The PDK used here is IHP SG13G2 with a modified .lib file: the timing, capacitance and power values were changed, while the .lef, .gds and wire RC files are unchanged. All results below are for the modified .lib, and differ from what the original PDK gives.

<file path="src/rtl/space_pkg.sv">
// Shared enemy encodings: kind codes, weapon/kind damage factors, kill points, slot states.
// Pure definitions, no logic; latency and backpressure not applicable.
package space_pkg;

  typedef enum logic [1:0] {
    KIND_0 = 2'd0,
    KIND_1 = 2'd1,
    KIND_2 = 2'd2
  } kind_e;

  localparam logic [3:0] FIRE0_DMG = 4'd2;
  localparam logic [3:0] FIRE1_DMG = 4'd1;

  localparam logic [3:0] KIND0_DMG = 4'd4;
  localparam logic [3:0] KIND1_DMG = 4'd2;
  localparam logic [3:0] KIND2_DMG = 4'd1;

  localparam logic [2:0] KIND0_PTS = 3'd1;
  localparam logic [2:0] KIND1_PTS = 3'd2;
  localparam logic [2:0] KIND2_PTS = 3'd4;

  typedef enum logic [1:0] {
    SLOT_IDLE   = 2'd0,
    SLOT_ACTIVE = 2'd1,
    SLOT_DYING  = 2'd2
  } slot_state_e;

  // The unused kind code 3 is folded onto kind 0 at spawn.
  function automatic logic [1:0] kind_norm(input logic [1:0] k);
    return (k == 2'd3) ? 2'd0 : k;
  endfunction

  function automatic logic [3:0] hit_damage(input logic mode, input logic [1:0] kind);
    logic [3:0] fd;
    logic [3:0] kd;
    fd = mode ? FIRE1_DMG : FIRE0_DMG;
    case (kind)
      KIND_1:  kd = KIND1_DMG;
      KIND_2:  kd = KIND2_DMG;
      default: kd = KIND0_DMG;
    endcase
    return fd * kd;
  endfunction

  function automatic logic [2:0] kill_points(input logic [1:0] kind);
    case (kind)
      KIND_1:  return KIND1_PTS;
      KIND_2:  return KIND2_PTS;
      default: return KIND0_PTS;
    endcase
  endfunction

endpackage

</file>
<file path="src/rtl/enemy_slot.sv">
// One enemy slot: IDLE -> ACTIVE on load, ACTIVE -> DYING on kill/collision, DYING -> IDLE.
// State updates one cycle after inputs are sampled; no backpressure, load is honoured only in IDLE.
module enemy_slot
  import space_pkg::*;
#(
  parameter int DIST_W     = 8,
  parameter int SPAWN_DIST = 200,
  parameter int HIT_DIST   = 8,
  parameter int HEALTH_MAX = 15
) (
  input  logic              clk,
  input  logic              rst_n,
  input  logic              load,
  input  logic [3:0]        new_angle,
  input  logic [1:0]        new_kind,
  input  logic              tick,
  input  logic              firing,
  input  logic [15:0]       angles_hit,
  input  logic              mode,
  output logic              idle,
  output logic              alive,
  output logic [3:0]        angle,
  output logic [1:0]        kind,
  output logic [DIST_W-1:0] distance,
  output logic [3:0]        health,
  output logic              kill_pulse,
  output logic              collision_pulse
);

  slot_state_e state;
  logic        hit;
  logic [3:0]  dmg;
  logic [3:0]  hit_health;
  logic        at_player;

  assign hit        = firing & angles_hit[angle];
  assign dmg        = hit_damage(mode, kind);
  assign hit_health = (health > dmg) ? (health - dmg) : 4'd0;
  assign at_player  = (distance == DIST_W'(HIT_DIST));
  assign idle       = (state == SLOT_IDLE);
  assign alive      = ~idle;

  always_ff @(posedge clk or negedge rst_n) begin
    if (!rst_n) begin
      state           <= SLOT_IDLE;
      angle           <= 4'd0;
      kind            <= 2'd0;
      distance        <= '0;
      health          <= 4'(HEALTH_MAX);
      kill_pulse      <= 1'b0;
      collision_pulse <= 1'b0;
    end else begin
      kill_pulse      <= 1'b0;
      collision_pulse <= 1'b0;
      case (state)
        SLOT_IDLE: begin
          if (load) begin
            state    <= SLOT_ACTIVE;
            angle    <= new_angle;
            kind     <= new_kind;
            distance <= DIST_W'(SPAWN_DIST);
            health   <= 4'(HEALTH_MAX);
          end
        end
        SLOT_ACTIVE: begin
          // Reaching the player takes priority over any hit landing this cycle.
          if (at_player) begin
            state           <= SLOT_DYING;
            health          <= 4'd0;
            collision_pulse <= 1'b1;
          end else begin
            if (tick && (distance > DIST_W'(HIT_DIST))) begin
              distance <= distance - DIST_W'(1);
            end
            if (hit) begin
              health <= hit_health;
              if (hit_health == 4'd0) begin
                state      <= SLOT_DYING;
                kill_pulse <= 1'b1;
              end
            end
          end
        end
        SLOT_DYING: begin
          state  <= SLOT_IDLE;
          health <= 4'(HEALTH_MAX);
        end
        default: state <= SLOT_IDLE;
      endcase
    end
  end

endmodule

</file>
<file path="src/rtl/enemy_pool.sv">
// Enemy slot pool: tick divider, lowest-free-slot spawn allocator, packed per-slot outputs; optional score via ENEMY_POOL_SCORE_EN.
// Slot state valid one cycle after spawn/fire; spawn_ack is combinational, spawns with no free slot are dropped.
module enemy_pool
  import space_pkg::*;
#(
  parameter int N_SLOTS    = 4,
  parameter int DIST_W     = 8,
  parameter int SPAWN_DIST = 200,
  parameter int HIT_DIST   = 8,
  parameter int TICK_COUNT = 3125000,
  parameter int HEALTH_MAX = 15
) (
  input  logic                       clk,
  input  logic                       rst_n,
  input  logic                       spawn,
  input  logic [3:0]                 new_angle,
  input  logic [1:0]                 new_kind,
  output logic                       spawn_ack,
  input  logic [15:0]                angles_hit,
  input  logic                       firing,
  input  logic                       mode,
  output logic [N_SLOTS-1:0]         alive,
  output logic [4*N_SLOTS-1:0]       angle,
  output logic [2*N_SLOTS-1:0]       kind,
  output logic [DIST_W*N_SLOTS-1:0]  distance,
  output logic [4*N_SLOTS-1:0]       health,
  output logic [N_SLOTS-1:0]         kill_pulse,
  output logic [N_SLOTS-1:0]         collision_pulse
`ifdef ENEMY_POOL_SCORE_EN
  ,
  output logic [15:0]                score
`endif
);

  localparam int CNT_W = (TICK_COUNT > 1) ? $clog2(TICK_COUNT) : 1;

  logic [CNT_W-1:0]   tick_cnt;
  logic               tick;
  logic [N_SLOTS-1:0] idle_vec;
  logic [N_SLOTS-1:0] grant;
  logic               found;
  logic [1:0]         spawn_kind;

  assign tick       = (tick_cnt == CNT_W'(TICK_COUNT - 1));
  assign spawn_ack  = spawn & (|idle_vec);
  assign spawn_kind = kind_norm(new_kind);

  always_ff @(posedge clk or negedge rst_n) begin
    if (!rst_n) begin
      tick_cnt <= '0;
    end else if (tick) begin
      tick_cnt <= '0;
    end else begin
      tick_cnt <= tick_cnt + CNT_W'(1);
    end
  end

  // One-hot grant to the lowest-index IDLE slot.
  always_comb begin
    grant = '0;
    found = 1'b0;
    for (int i = 0; i < N_SLOTS; i++) begin
      if (idle_vec[i] && !found) begin
        grant[i] = 1'b1;
        found    = 1'b1;
      end
    end
  end

  for (genvar i = 0; i < N_SLOTS; i++) begin : g_slot
    enemy_slot #(
      .DIST_W     (DIST_W),
      .SPAWN_DIST (SPAWN_DIST),
      .HIT_DIST   (HIT_DIST),
      .HEALTH_MAX (HEALTH_MAX)
    ) u_slot (
      .clk             (clk),
      .rst_n           (rst_n),
      .load            (spawn & grant[i]),
      .new_angle       (new_angle),
      .new_kind        (spawn_kind),
      .tick            (tick),
      .firing          (firing),
      .angles_hit      (angles_hit),
      .mode            (mode),
      .idle            (idle_vec[i]),
      .alive           (alive[i]),
      .angle           (angle[4*i +: 4]),
      .kind            (kind[2*i +: 2]),
      .distance        (distance[DIST_W*i +: DIST_W]),
      .health          (health[4*i +: 4]),
      .kill_pulse      (kill_pulse[i]),
      .collision_pulse (collision_pulse[i])
    );
  end

`ifdef ENEMY_POOL_SCORE_EN
  logic [6:0]  kill_pts;
  logic [16:0] score_sum;

  always_comb begin
    kill_pts = '0;
    for (int i = 0; i < N_SLOTS; i++) begin
      if (kill_pulse[i]) begin
        kill_pts = kill_pts + 7'(kill_points(kind[2*i +: 2]));
      end
    end
  end

  assign score_sum = {1'b0, score} + 17'(kill_pts);

  always_ff @(posedge clk or negedge rst_n) begin
    if (!rst_n) begin
      score <= 16'd0;
    end else begin
      score <= score_sum[16] ? 16'hFFFF : score_sum[15:0];
    end
  end
`endif

endmodule
</file>
<file path="config.mk">
export PLATFORM = ihp-sg13g2
export DESIGN_NAME = enemy_pool
export DESIGN_NICKNAME = d
export VERILOG_FILES = /design/src/rtl/space_pkg.sv /design/src/rtl/enemy_slot.sv /design/src/rtl/enemy_pool.sv
export SDC_FILE = /design/constraint.sdc
export NUM_CORES = 1
export LEC_CHECK = 0
export ABC_AREA = 1
export BUFFER_PORTS_ARGS = -buffer_cell sg13g2_buf_2
export CORE_MARGIN = 20
export CORE_UTILIZATION = 25
export DETAILED_ROUTE_END_ITERATION = 6
export GPL_TIMING_DRIVEN = 1
export HOLD_SLACK_MARGIN = 0.05
export LIB_FILES = /design/modified/sg13g2_stdcell_typ_1p20V_25C.lib
export PLACE_DENSITY_LB_ADDON = 0.12
export SYNTH_ARGS = -nofsm -noshare
export SYNTH_HDL_FRONTEND = slang
export SYNTH_SLANG_ARGS = --single-unit
</file>
<file path="constraint.sdc">
create_clock -name clk -period 1.94 [get_ports clk]
set_input_delay 0.388 -clock clk [delete_from_list [all_inputs] [get_ports clk]]
set_output_delay 0.388 -clock clk [all_outputs]
set_load 0.01 [all_outputs]
</file>
<file path="ihp-sg13g2_excerpts/config.mk">
# Excerpt of ihp-sg13g2/config.mk
# The design's config.mk overrides what is set with ?=.
export DONT_USE_CELLS += \
sg13g2_lgcp_1 \
sg13g2_sighold \
sg13g2_slgcp_1 \
sg13g2_dfrbp_2
export MIN_ROUTING_LAYER    ?= Metal2
export MAX_ROUTING_LAYER    ?= Metal5
</file>
<file path="ihp-sg13g2_excerpts/tech.lef">
# Excerpt of ihp-sg13g2/lef/sg13g2_tech.lef
LAYER Metal2
  TYPE ROUTING ;
  DIRECTION VERTICAL ;
  PITCH 0.48 ;
  WIDTH 0.20 ;
END Metal2
LAYER Metal3
  TYPE ROUTING ;
  DIRECTION HORIZONTAL ;
  PITCH 0.42 ;
  WIDTH 0.20 ;
END Metal3
LAYER Metal4
  TYPE ROUTING ;
  DIRECTION VERTICAL ;
  PITCH 0.48 ;
  WIDTH 0.20 ;
END Metal4
LAYER Metal5
  TYPE ROUTING ;
  DIRECTION HORIZONTAL ;
  PITCH 0.42 ;
  WIDTH 0.20 ;
END Metal5
# Excerpt of ihp-sg13g2/lef/sg13g2_stdcell.lef
SITE CoreSite
  CLASS CORE ;
  SIZE 0.48 BY 3.78 ;
END CoreSite
</file>
<file path="ihp-sg13g2_excerpts/setRC.tcl">
# Excerpt of ihp-sg13g2/setRC.tcl
# kohm/um and pF/um, for estimates until the routed wires are extracted.
set_layer_rc -layer Metal2 -resistance 2.53519E-03 -capacitance 1.69121E-04
set_layer_rc -layer Metal3 -resistance 1.54329E-03 -capacitance 1.82832E-04
set_layer_rc -layer Metal4 -resistance 6.31424E-04 -capacitance 1.66454E-04
set_layer_rc -layer Metal5 -resistance 6.84051E-04 -capacitance 8.57431E-05
set_wire_rc -signal -resistance 2.07259E-03 -capacitance 1.73072E-04
set_wire_rc -clock -resistance 2.48603E-03 -capacitance 1.44812E-04
</file>
<file path="ihp-sg13g2_excerpts/modified/cells.lib">
/* Modified .lib (not the original IHP SG13G2 values) */
/* An excerpt, not the whole library; the values are the modified ones that the flow read. Cells:
   for some kinds of gate, the type with the most instances after synthesis. Some cells of the worst
   setup path after layout are included. Some of that path's arcs have their delay table, with only
   the index points near the path's slews and loads. Further tables are examples, with their first
   few index points only. Everything else is left out. */
/* /design/modified/sg13g2_stdcell_typ_1p20V_25C.lib (modified) */
library (sg13g2_stdcell_typ_1p20V_25C) {
  delay_model : table_lookup;
  capacitive_load_unit (1,pf);
  leakage_power_unit : "1pW";
  time_unit : "1ns";
  voltage_unit : "1V";
  nom_voltage : 1.2;
  power_lut_template (POWER_7x7ds1) {
    variable_1 : input_transition_time;
    variable_2 : total_output_net_capacitance;
  }
  lu_table_template (TIMING_DELAY_7x7ds1) {
    variable_1 : input_net_transition;
    variable_2 : total_output_net_capacitance;
  }
  power_lut_template (passive_POWER_7x1ds1) {
    variable_1 : input_transition_time;
  }
  cell (sg13g2_a21oi_1) {
    area : 9.072;
    cell_leakage_power : 69.831;
    pin (Y) {
      direction : "output";
      function : "!((A1*A2)+B1)";
      timing () {
        related_pin : "A1";
        timing_sense : negative_unate;
        timing_type : combinational;
        cell_rise (TIMING_DELAY_7x7ds1) {
          index_1 ("0.0186, 0.0966, 0.174");
          index_2 ("0.001, 0.0234, 0.039");
          values ( \
            "0.0567613, 0.216231, 0.325171", \
            "0.0879038, 0.255506, 0.364959", \
            "0.104951, 0.288527, 0.399373" \
          );
        }
      }
    }
    pin (A1) {
      direction : "input";
      capacitance : 0.00340573;
    }
    pin (A2) {
      direction : "input";
      capacitance : 0.00344592;
    }
    pin (B1) {
      direction : "input";
      capacitance : 0.00325247;
    }
  }
  cell (sg13g2_and2_1) {
    area : 9.072;
    cell_leakage_power : 137.61;
    pin (X) {
      direction : "output";
      function : "(A*B)";
      timing () {
        related_pin : "B";
        timing_sense : positive_unate;
        timing_type : combinational;
        cell_rise (TIMING_DELAY_7x7ds1) {
          index_1 ("0.0186, 0.0966");
          index_2 ("0.001, 0.0234, 0.039");
          values ( \
            "0.0659039, 0.129928, 0.170466", \
            "0.0946573, 0.159415, 0.200006" \
          );
        }
      }
    }
    pin (A) {
      direction : "input";
      capacitance : 0.0030765;
    }
    pin (B) {
      direction : "input";
      capacitance : 0.00306871;
    }
  }
  cell (sg13g2_buf_1) {
    area : 7.2576;
    cell_leakage_power : 66.1902;
    pin (X) {
      direction : "output";
      function : "A";
      timing () {
        related_pin : "A";
        timing_sense : positive_unate;
        timing_type : combinational;
        cell_rise (TIMING_DELAY_7x7ds1) {
          index_1 ("0.0186, 0.0966, 0.174, 0.3294");
          index_2 ("0.001, 0.0234");
          values ( \
            "0.0601381, 0.139531", \
            "0.100399, 0.180566", \
            "0.125583, 0.206643", \
            "0.160819, 0.245272" \
          );
        }
      }
    }
    pin (A) {
      direction : "input";
      capacitance : 0.00271607;
    }
  }
  cell (sg13g2_dfrbpq_1) {
    area : 48.9888;
    cell_leakage_power : 479.885;
    pin (Q) {
      direction : "output";
      function : "IQ";
      timing () {
        related_pin : "CLK";
        timing_sense : non_unate;
        timing_type : rising_edge;
        cell_fall (TIMING_DELAY_7x7ds1) {
          index_1 ("0.0186, 0.0966");
          index_2 ("0.001, 0.0234, 0.039");
          values ( \
            "0.174342, 0.236303, 0.275416", \
            "0.21684, 0.278944, 0.318211" \
          );
        }
      }
    }
    pin (CLK) {
      direction : "input";
      capacitance : 0.00276968;
      internal_power () {
        rise_power (passive_POWER_7x1ds1) {
          index_1 ("0.0186, 0.0966, 0.174");
          values ( \
            "0.0086165, 0.00831519, 0.00833578" \
          );
        }
      }
    }
    pin (D) {
      direction : "input";
      capacitance : 0.00141962;
    }
    pin (RESET_B) {
      direction : "input";
      capacitance : 0.00508666;
    }
    ff (IQ,IQN) {
      clear : "RESET_B'";
      clocked_on : "CLK";
      next_state : "D";
    }
  }
  cell (sg13g2_inv_1) {
    area : 5.4432;
    cell_leakage_power : 57.3329;
    pin (Y) {
      direction : "output";
      function : "!(A)";
    }
    pin (A) {
      direction : "input";
      capacitance : 0.00398576;
    }
  }
  cell (sg13g2_inv_2) {
    area : 7.2576;
    pin (Y) {
      direction : "output";
      function : "!(A)";
      timing () {
        related_pin : "A";
        timing_sense : negative_unate;
        timing_type : combinational;
        cell_fall (TIMING_DELAY_7x7ds1) {
          index_1 ("0.0186, 0.0966, 0.174");
          index_2 ("0.001, 0.0468");
          values ( \
            "0.0193791, 0.0802669", \
            "0.0383243, 0.131319", \
            "0.0481177, 0.169333" \
          );
        }
      }
    }
    pin (A) {
      direction : "input";
      capacitance : 0.00788808;
    }
  }
  cell (sg13g2_mux2_1) {
    area : 18.144;
    cell_leakage_power : 147.803;
    pin (X) {
      direction : "output";
      function : "(!S*A0)+(S*A1)";
      timing () {
        related_pin : "A0";
        timing_sense : positive_unate;
        timing_type : combinational;
        cell_rise (TIMING_DELAY_7x7ds1) {
          index_1 ("0.0186, 0.0966");
          index_2 ("0.001, 0.0234, 0.039");
          values ( \
            "0.100314, 0.189982, 0.246345", \
            "0.145406, 0.235497, 0.291982" \
          );
        }
      }
    }
    pin (A0) {
      direction : "input";
      capacitance : 0.00297519;
    }
    pin (A1) {
      direction : "input";
      capacitance : 0.00308653;
    }
    pin (S) {
      direction : "input";
      capacitance : 0.00540383;
    }
  }
  cell (sg13g2_nand2_1) {
    area : 7.2576;
    cell_leakage_power : 75.5584;
    pin (Y) {
      direction : "output";
      function : "!(A*B)";
      internal_power () {
        related_pin : "B";
        rise_power (POWER_7x7ds1) {
          index_1 ("0.0186, 0.0966, 0.174");
          index_2 ("0.001, 0.0234");
          values ( \
            "0.00128516, 0.00138236", \
            "0.00118465, 0.00129268", \
            "0.0012613, 0.00125205" \
          );
        }
      }
    }
    pin (A) {
      direction : "input";
      capacitance : 0.00375171;
    }
    pin (B) {
      direction : "input";
      capacitance : 0.00387156;
    }
  }
  cell (sg13g2_nand2b_1) {
    area : 9.072;
    pin (Y) {
      direction : "output";
      function : "!(!A_N*B)";
      timing () {
        related_pin : "B";
        timing_sense : negative_unate;
        timing_type : combinational;
        cell_rise (TIMING_DELAY_7x7ds1) {
          index_1 ("0.0186, 0.0966");
          index_2 ("0.001, 0.0234");
          values ( \
            "0.0306033, 0.10587", \
            "0.0612369, 0.156579" \
          );
        }
      }
    }
    pin (A_N) {
      direction : "input";
      capacitance : 0.00291483;
    }
    pin (B) {
      direction : "input";
      capacitance : 0.00393298;
    }
  }
  cell (sg13g2_nor2_1) {
    area : 7.2576;
    cell_leakage_power : 79.6066;
    pin (Y) {
      direction : "output";
      function : "!(A+B)";
    }
    pin (A) {
      direction : "input";
      capacitance : 0.00416573;
    }
    pin (B) {
      direction : "input";
      capacitance : 0.00399911;
    }
  }
  cell (sg13g2_nor2_2) {
    area : 10.8864;
    pin (Y) {
      direction : "output";
      function : "!(A+B)";
      timing () {
        related_pin : "A";
        timing_sense : negative_unate;
        timing_type : combinational;
        cell_rise (TIMING_DELAY_7x7ds1) {
          index_1 ("0.0186, 0.0966");
          index_2 ("0.001, 0.0234");
          values ( \
            "0.0575161, 0.155056", \
            "0.091583, 0.199871" \
          );
        }
      }
    }
    pin (A) {
      direction : "input";
      capacitance : 0.00795055;
    }
    pin (B) {
      direction : "input";
      capacitance : 0.00767792;
    }
  }
  cell (sg13g2_o21ai_1) {
    area : 9.072;
    cell_leakage_power : 82.316;
    pin (Y) {
      direction : "output";
      function : "!((A1+A2)*B1)";
      timing () {
        related_pin : "A1";
        timing_sense : negative_unate;
        timing_type : combinational;
        cell_rise (TIMING_DELAY_7x7ds1) {
          index_1 ("0.0186, 0.0966");
          index_2 ("0.001, 0.0234, 0.039");
          values ( \
            "0.0748625, 0.250462, 0.370702", \
            "0.10679, 0.286756, 0.407313" \
          );
        }
      }
      internal_power () {
        related_pin : "B1";
        rise_power (POWER_7x7ds1) {
          index_1 ("0.0186, 0.0966");
          index_2 ("0.001, 0.0234");
          values ( \
            "0.00119104, 0.00155222", \
            "0.00108318, 0.00138622" \
          );
        }
      }
    }
    pin (A1) {
      direction : "input";
      capacitance : 0.00380985;
    }
    pin (A2) {
      direction : "input";
      capacitance : 0.00377488;
    }
    pin (B1) {
      direction : "input";
      capacitance : 0.00362688;
    }
  }
  cell (sg13g2_or2_1) {
    area : 9.072;
    cell_leakage_power : 117.193;
    pin (X) {
      direction : "output";
      function : "(A+B)";
      timing () {
        related_pin : "A";
        timing_sense : positive_unate;
        timing_type : combinational;
        cell_fall (TIMING_DELAY_7x7ds1) {
          index_1 ("0.0186, 0.0966, 0.174");
          index_2 ("0.001, 0.0234, 0.039");
          values ( \
            "0.103856, 0.176261, 0.216612", \
            "0.136739, 0.210065, 0.250452", \
            "0.159706, 0.234918, 0.275615" \
          );
        }
      }
    }
    pin (A) {
      direction : "input";
      capacitance : 0.00293781;
    }
    pin (B) {
      direction : "input";
      capacitance : 0.00273357;
    }
  }
  cell (sg13g2_xnor2_1) {
    area : 14.5152;
    cell_leakage_power : 243.459;
    pin (Y) {
      direction : "output";
      function : "!(A^B)";
      timing () {
        related_pin : "A";
        timing_sense : non_unate;
        timing_type : combinational;
        cell_rise (TIMING_DELAY_7x7ds1) {
          index_1 ("0.0186, 0.0966, 0.174");
          index_2 ("0.001, 0.0234, 0.039");
          values ( \
            "0.0609236, 0.208785, 0.309509", \
            "0.0917703, 0.244813, 0.345944", \
            "0.110933, 0.275931, 0.377936" \
          );
        }
      }
    }
    pin (A) {
      direction : "input";
      capacitance : 0.00713967;
    }
    pin (B) {
      direction : "input";
      capacitance : 0.00646215;
    }
  }
}
</file>
The following results are with the modified .lib, not the original.
Cells and area after synthesis, for the excerpt's cell types
{ "synth_cells_by_type": {"columns": ["cell_type", "n", "total_area_um2"], "rows": [
  ["nand2_1", 154, 1117.7],
  ["dfrbpq_1", 110, 5388.8],
  ["inv_1", 106, 577.0],
  ["o21ai_1", 101, 916.3],
  ["a21oi_1", 65, 589.7],
  ["nor2_1", 51, 370.1],
  ["xnor2_1", 35, 508.0],
  ["buf_1", 20, 145.2],
  ["nor2_2", 17, 185.1],
  ["and2_1", 12, 108.9],
  ["inv_2", 8, 58.1],
  ["nand2b_1", 7, 63.5],
  ["mux2_1", 5, 90.7],
  ["or2_1", 2, 18.1],
  ["other types (18)", 130, 1391.5],
  ["all cells", 823, 11528.5]
]} }

Cell delays on the worst setup path of the routed design
Extracted parasitics: loads include the wires, and delays are computed at the effective capacitance, not at the whole load.
{ "layout_path_start": {"path_kind": "reg2reg", "launch_clock_arrival_ns": 0.4087} }
{ "layout_arcs": {"columns": ["cell_type", "pins", "edges", "wire_delay_in_ns", "in_slew_ns", "output_load_pF", "cell_delay_ns"], "rows": [
  ["dfrbpq_1", "CLK->Q", "rise->fall", 0.0000, 0.0407, 0.0073, 0.2037],
  ["or2_1", "A->X", "fall->fall", 0.0000, 0.0354, 0.0080, 0.1338],
  ["nor3_2", "C->Y", "fall->rise", 0.0000, 0.0463, 0.0084, 0.1292],
  ["nand4_1", "A->Y", "rise->fall", 0.0001, 0.1310, 0.0104, 0.2020],
  ["nor2_2", "B->Y", "fall->rise", 0.0001, 0.1823, 0.0106, 0.1548],
  ["buf_1", "A->X", "rise->rise", 0.0001, 0.1244, 0.0053, 0.1249],
  ["buf_2", "A->X", "rise->rise", 0.0001, 0.0419, 0.0212, 0.1186],
  ["nor2_2", "B->Y", "rise->fall", 0.0007, 0.0646, 0.0083, 0.0641],
  ["nor2_2", "B->Y", "fall->rise", 0.0001, 0.0557, 0.0218, 0.1607],
  ["buf_2", "A->X", "rise->rise", 0.0004, 0.1624, 0.0097, 0.1547],
  ["nand2b_2", "B->Y", "rise->fall", 0.0001, 0.0446, 0.0124, 0.0718],
  ["nor2_2", "A->Y", "fall->rise", 0.0001, 0.0604, 0.0133, 0.1322],
  ["inv_2", "A->Y", "rise->fall", 0.0001, 0.1167, 0.0090, 0.0583],
  ["nand2b_1", "B->Y", "fall->rise", 0.0001, 0.0391, 0.0036, 0.0482],
  ["and2_1", "B->X", "rise->rise", 0.0000, 0.0383, 0.0017, 0.0752]
]} }
{ "layout_path_end": {"arrival_ns": 2.2429, "required_time_ns": 2.2218, "setup_slack_ns": -0.0211} }

The following results are with the modified .lib, not the original.
==> run summary <==
The run finished, with violations left. The final reports fail on max-fanout violations, negative setup slack. The post-detailed-placement half-perimeter wirelength is 23200 µm. The per-cell routed wire length came out at 25.2 µm. The buffer levels on the longest clock path came out at 2.

The post-detailed-route count of antenna-violating nets is 0. In the finished design, the share of the clock period the worst path needs comes to 101%. The internal power is between 5 and 6 mW. TritonCTS built the clock tree. The synthesized netlist contains 32 unique library cells.

The minimum clock period after layout came out at 1.96 ns. The post-synth net total came out at between 800 and 900. After technology mapping, the gate count stands at 823. The number of input and output port buffers inserted came out at 111.

The final total power is 10.2 mW. The analysis attributes to cell leakage a power of between 2000 and 2500 nW. The latest clock arrival within the worst-skew pair is about 0.41 ns. Per report_power, the sequential group accounts for 36.9% of the total. For the pin with the worst max-slew slack, the measured transition is about 0.48 ns. The number of levels in the clock H-tree came out at 4. 0 antenna diodes ended up in the layout. The max-slew headroom at the worst pin is 80.8%. The worst-case IR drop observed on VDD is approximately 6 mV. The power share of the clock group is 16.9%. In the routed layout, each cell is associated on average with a via count of 5.41.

The upper clock frequency limit came out at 510 MHz. The count of standard-cell rows is 56. The largest net degree at the start of global routing came out at 17.

The library cells used most frequently in the layout, excluding fill and tap cells, are buf_1 (180), buf_2 (131), nand2_1 (126). The least setup slack across all paths after layout is -0.0211 ns. The violation count after the first detailed-route iteration came out at 240.

The accumulated negative setup slack came out at -0.0289 ns. For this run, the register share of the synthesized area comes to 46.7%. The min-delay analysis places its worst path in the category primary input to flip-flop. The net switching share of the total power is 42.2%. The maximum net fanout on the critical path is 3. The critical path is of the flip-flop to flip-flop type. The worst clock skew is 0.00647 ns. Setup repair after global routing could not meet its margin everywhere. The area growth from synthesis to layout is 30.9%. The mean area per synthesized cell is about 14 µm². The first detailed-routing pass took 4 iterations.

The master cell of the clock root buffer is buf_8. The final number of hold-violating endpoints is 0. The number of clock sinks is 110. The via count of the first global-routing pass came out at approximately 6500.

The overall global routing resource usage came out at 5.98%. The post-synthesis register bit count is 110. The number of well taps is 0. The net switching power figure came out at 4.30 mW. The number of buffers created by CTS came out at 17. The weighted congestion reported at the end of routability-driven placement is 0.508. The floorplan step set the die height to 255 µm. The library cell used most frequently in the layout, excluding fill and tap cells, is buf_1. The number of buffers added to fix hold violations after cts came out at 0. The I/O pin count is 112. The number of DRC violations after detailed routing came out at 0.

The die footprint is about 0.065 mm². The final-report max-slew violation count came out at 0. The standard cell core area came out at 0.0454 mm². The count of endpoints failing setup in the final report came out at 2. The mapped netlist covers ~0.012 mm². The initial antenna violation count came out at 0. The total via count after detailed routing came out at 6163. After clock tree synthesis, the clock-pin slew on the worst setup and hold paths is 0.04 ns. The routed design has 28700 µm of wire.

The chip width came out at 255 µm. The number of maximum-capacitance violations is 0. The initial cell density of the core is 25.4%. The fraction of final layout cells sized beyond drive strength 1 is between 20% and 30%.

The worst setup path is launched from a flip-flop. Dividing total power by cell area gives a power density of 675 mW/mm². For this run the aggregate overflow at the end of global routing stands at 0. The first global-routing pass estimated 44100 µm of wire. The number of synthesis warnings came out at 1. The data arrival at the endpoint of the critical path came out at between 2 and 2.5 ns. The combinational power share is a little under half. At the end of the flow, the number of nets in the layout was around 1200.

The number of max-fanout violations in the final report is 1. STA classifies the critical path endpoint as a flip-flop. The data required time at the worst endpoint is 2.22 ns.
cells by family (layout without fill, tap and decap cells):
group | after synthesis | in the layout | share of synthesized area [%]
mux | 5 | 5 | 0.787
flops | 110 | 110 | 46.7
simple gates | 346 | 346 | 25.2
compound gates | 176 | 176 | 14.1
buf+inv | 144 | 460 | 7.85
xor+xnor | 42 | 42 | 5.29
Yosys cell counts (all sizes together):
library cell    n  area (µm²)
or2             2        18.1
nor2           68         555
o21ai         101         916
nand3          40         363
inv           116         657
and3            9         114
xor2            7         102
and2           12         109
nand2         158        1160
nand4           4        43.5
nand3b          8         102
a21oi          65         590
nor3           21         191
mux2            5        90.7
nand2b          9        92.5
xnor2          35         508
dfrbpq        110        5390
buf            28         249
a221oi          1        14.5
nor4            3        32.7
a22oi           4        43.4
and4            3        43.5
nor2b           9        81.6
a21o            5        63.5
path summary, 6_finish.rpt:
kind,from,end,slack (ns),cells past startpoint
worst min register to register,tick_cnt[2]$_DFF_PN0_,tick_cnt[2]$_DFF_PN0_,0.37,2
worst min-delay path,new_angle[2],g_slot[2].u_slot.angle[2]$_DFFE_PN0P_,0.26,3
worst max register to register,tick_cnt[6]$_DFF_PN0_,g_slot[3].u_slot.distance[2]$_DFFE_PN0P_,-0.02,14
worst max-delay path,tick_cnt[6]$_DFF_PN0_,g_slot[3].u_slot.distance[2]$_DFFE_PN0P_,-0.02,14
max in group asynchronous,rst_n,g_slot[2].u_slot.health[1]$_DFFE_PN1P_,1.07,3
min in group asynchronous,rst_n,g_slot[1].u_slot.health[0]$_DFFE_PN1P_,0.41,2
sequential cells by signal, indices dropped and copies added, names as in the netlist:
signal,cells
g_slot.u_slot.kind,8
g_slot.u_slot.angle,16
g_slot.u_slot.health,16
g_slot.u_slot.collision_pulse,4
g_slot.u_slot.kill_pulse,4
g_slot.u_slot.distance,32
g_slot.u_slot.state,8
tick_cnt,22
repair_timing:
action	in CTS	in global routing
pin swaps	6	37
setup endpoints to repair	20	64
resized for setup	6	86
setup buffers	2	29
endpoints found under the hold margin	0	0
critical path, cell delays in order, from the launching register on:
cell and delay [ns]:
dfrbpq_1 0.20, or2_1 0.13, nor3_2 0.13, nand4_1 0.20
nor2_2 0.15, buf_1 0.12, buf_2 0.12, nor2_2 0.06
nor2_2 0.16, buf_2 0.15, nand2b_2 0.07, nor2_2 0.13
inv_2 0.06, nand2b_1 0.05, and2_1 0.08
through the flow:
step / cell area (µm²) / cells / worst slack [ns] / util [%] / hold slack (ns)
3_3_place_gp: 13700 / 1091 / -0.184 / 30.3 / 0.354
4_1_cts: 14600 / 1112 / -0.0120 / 32.0 / 0.236
5_1_grt: 15100 / 1139 / -0.201 / 33.2 / 0.238
2_1_floorplan: 11500 / 823 / 0.0251 / - / 0.304
6_report: 15100 / 1139 / -0.0211 / 33.2 / 0.259
3_5_place_dp: 13700 / 1091 / -0.202 / 30.3 / 0.363
area by class of cell:
class	instances	area (µm²)
multi-input combinational	569	5450
timing repair buffer	325	2780
inverter	116	688
sequential	110	5410
clock buffer	19	764
fill	3086	30300
layer usage:
layer / wire [µm] / vias up / part of all wire [%] / track usage [%]
Metal5: 0 / - / 0 / 0
Metal4: 307 / 0 / 1.1 / 0
Metal3: 13600 / 46 / 47 / 10.3
Metal2: 14900 / 2741 / 52 / 13.9
Metal1: - / 3376 / - / -
power by group through the flow:
stage	Clock [mW]	Combinational, mW	Sequential (mW)
after floorplan	0	2.57	3.73
after global routing	1.86	5.35	3.86
after detailed placement	0	4.38	3.78
final	1.72	4.71	3.76
after CTS	1.77	4.41	3.75
after global placement	0	4.38	3.79
Power figures use the tool's default switching activity.
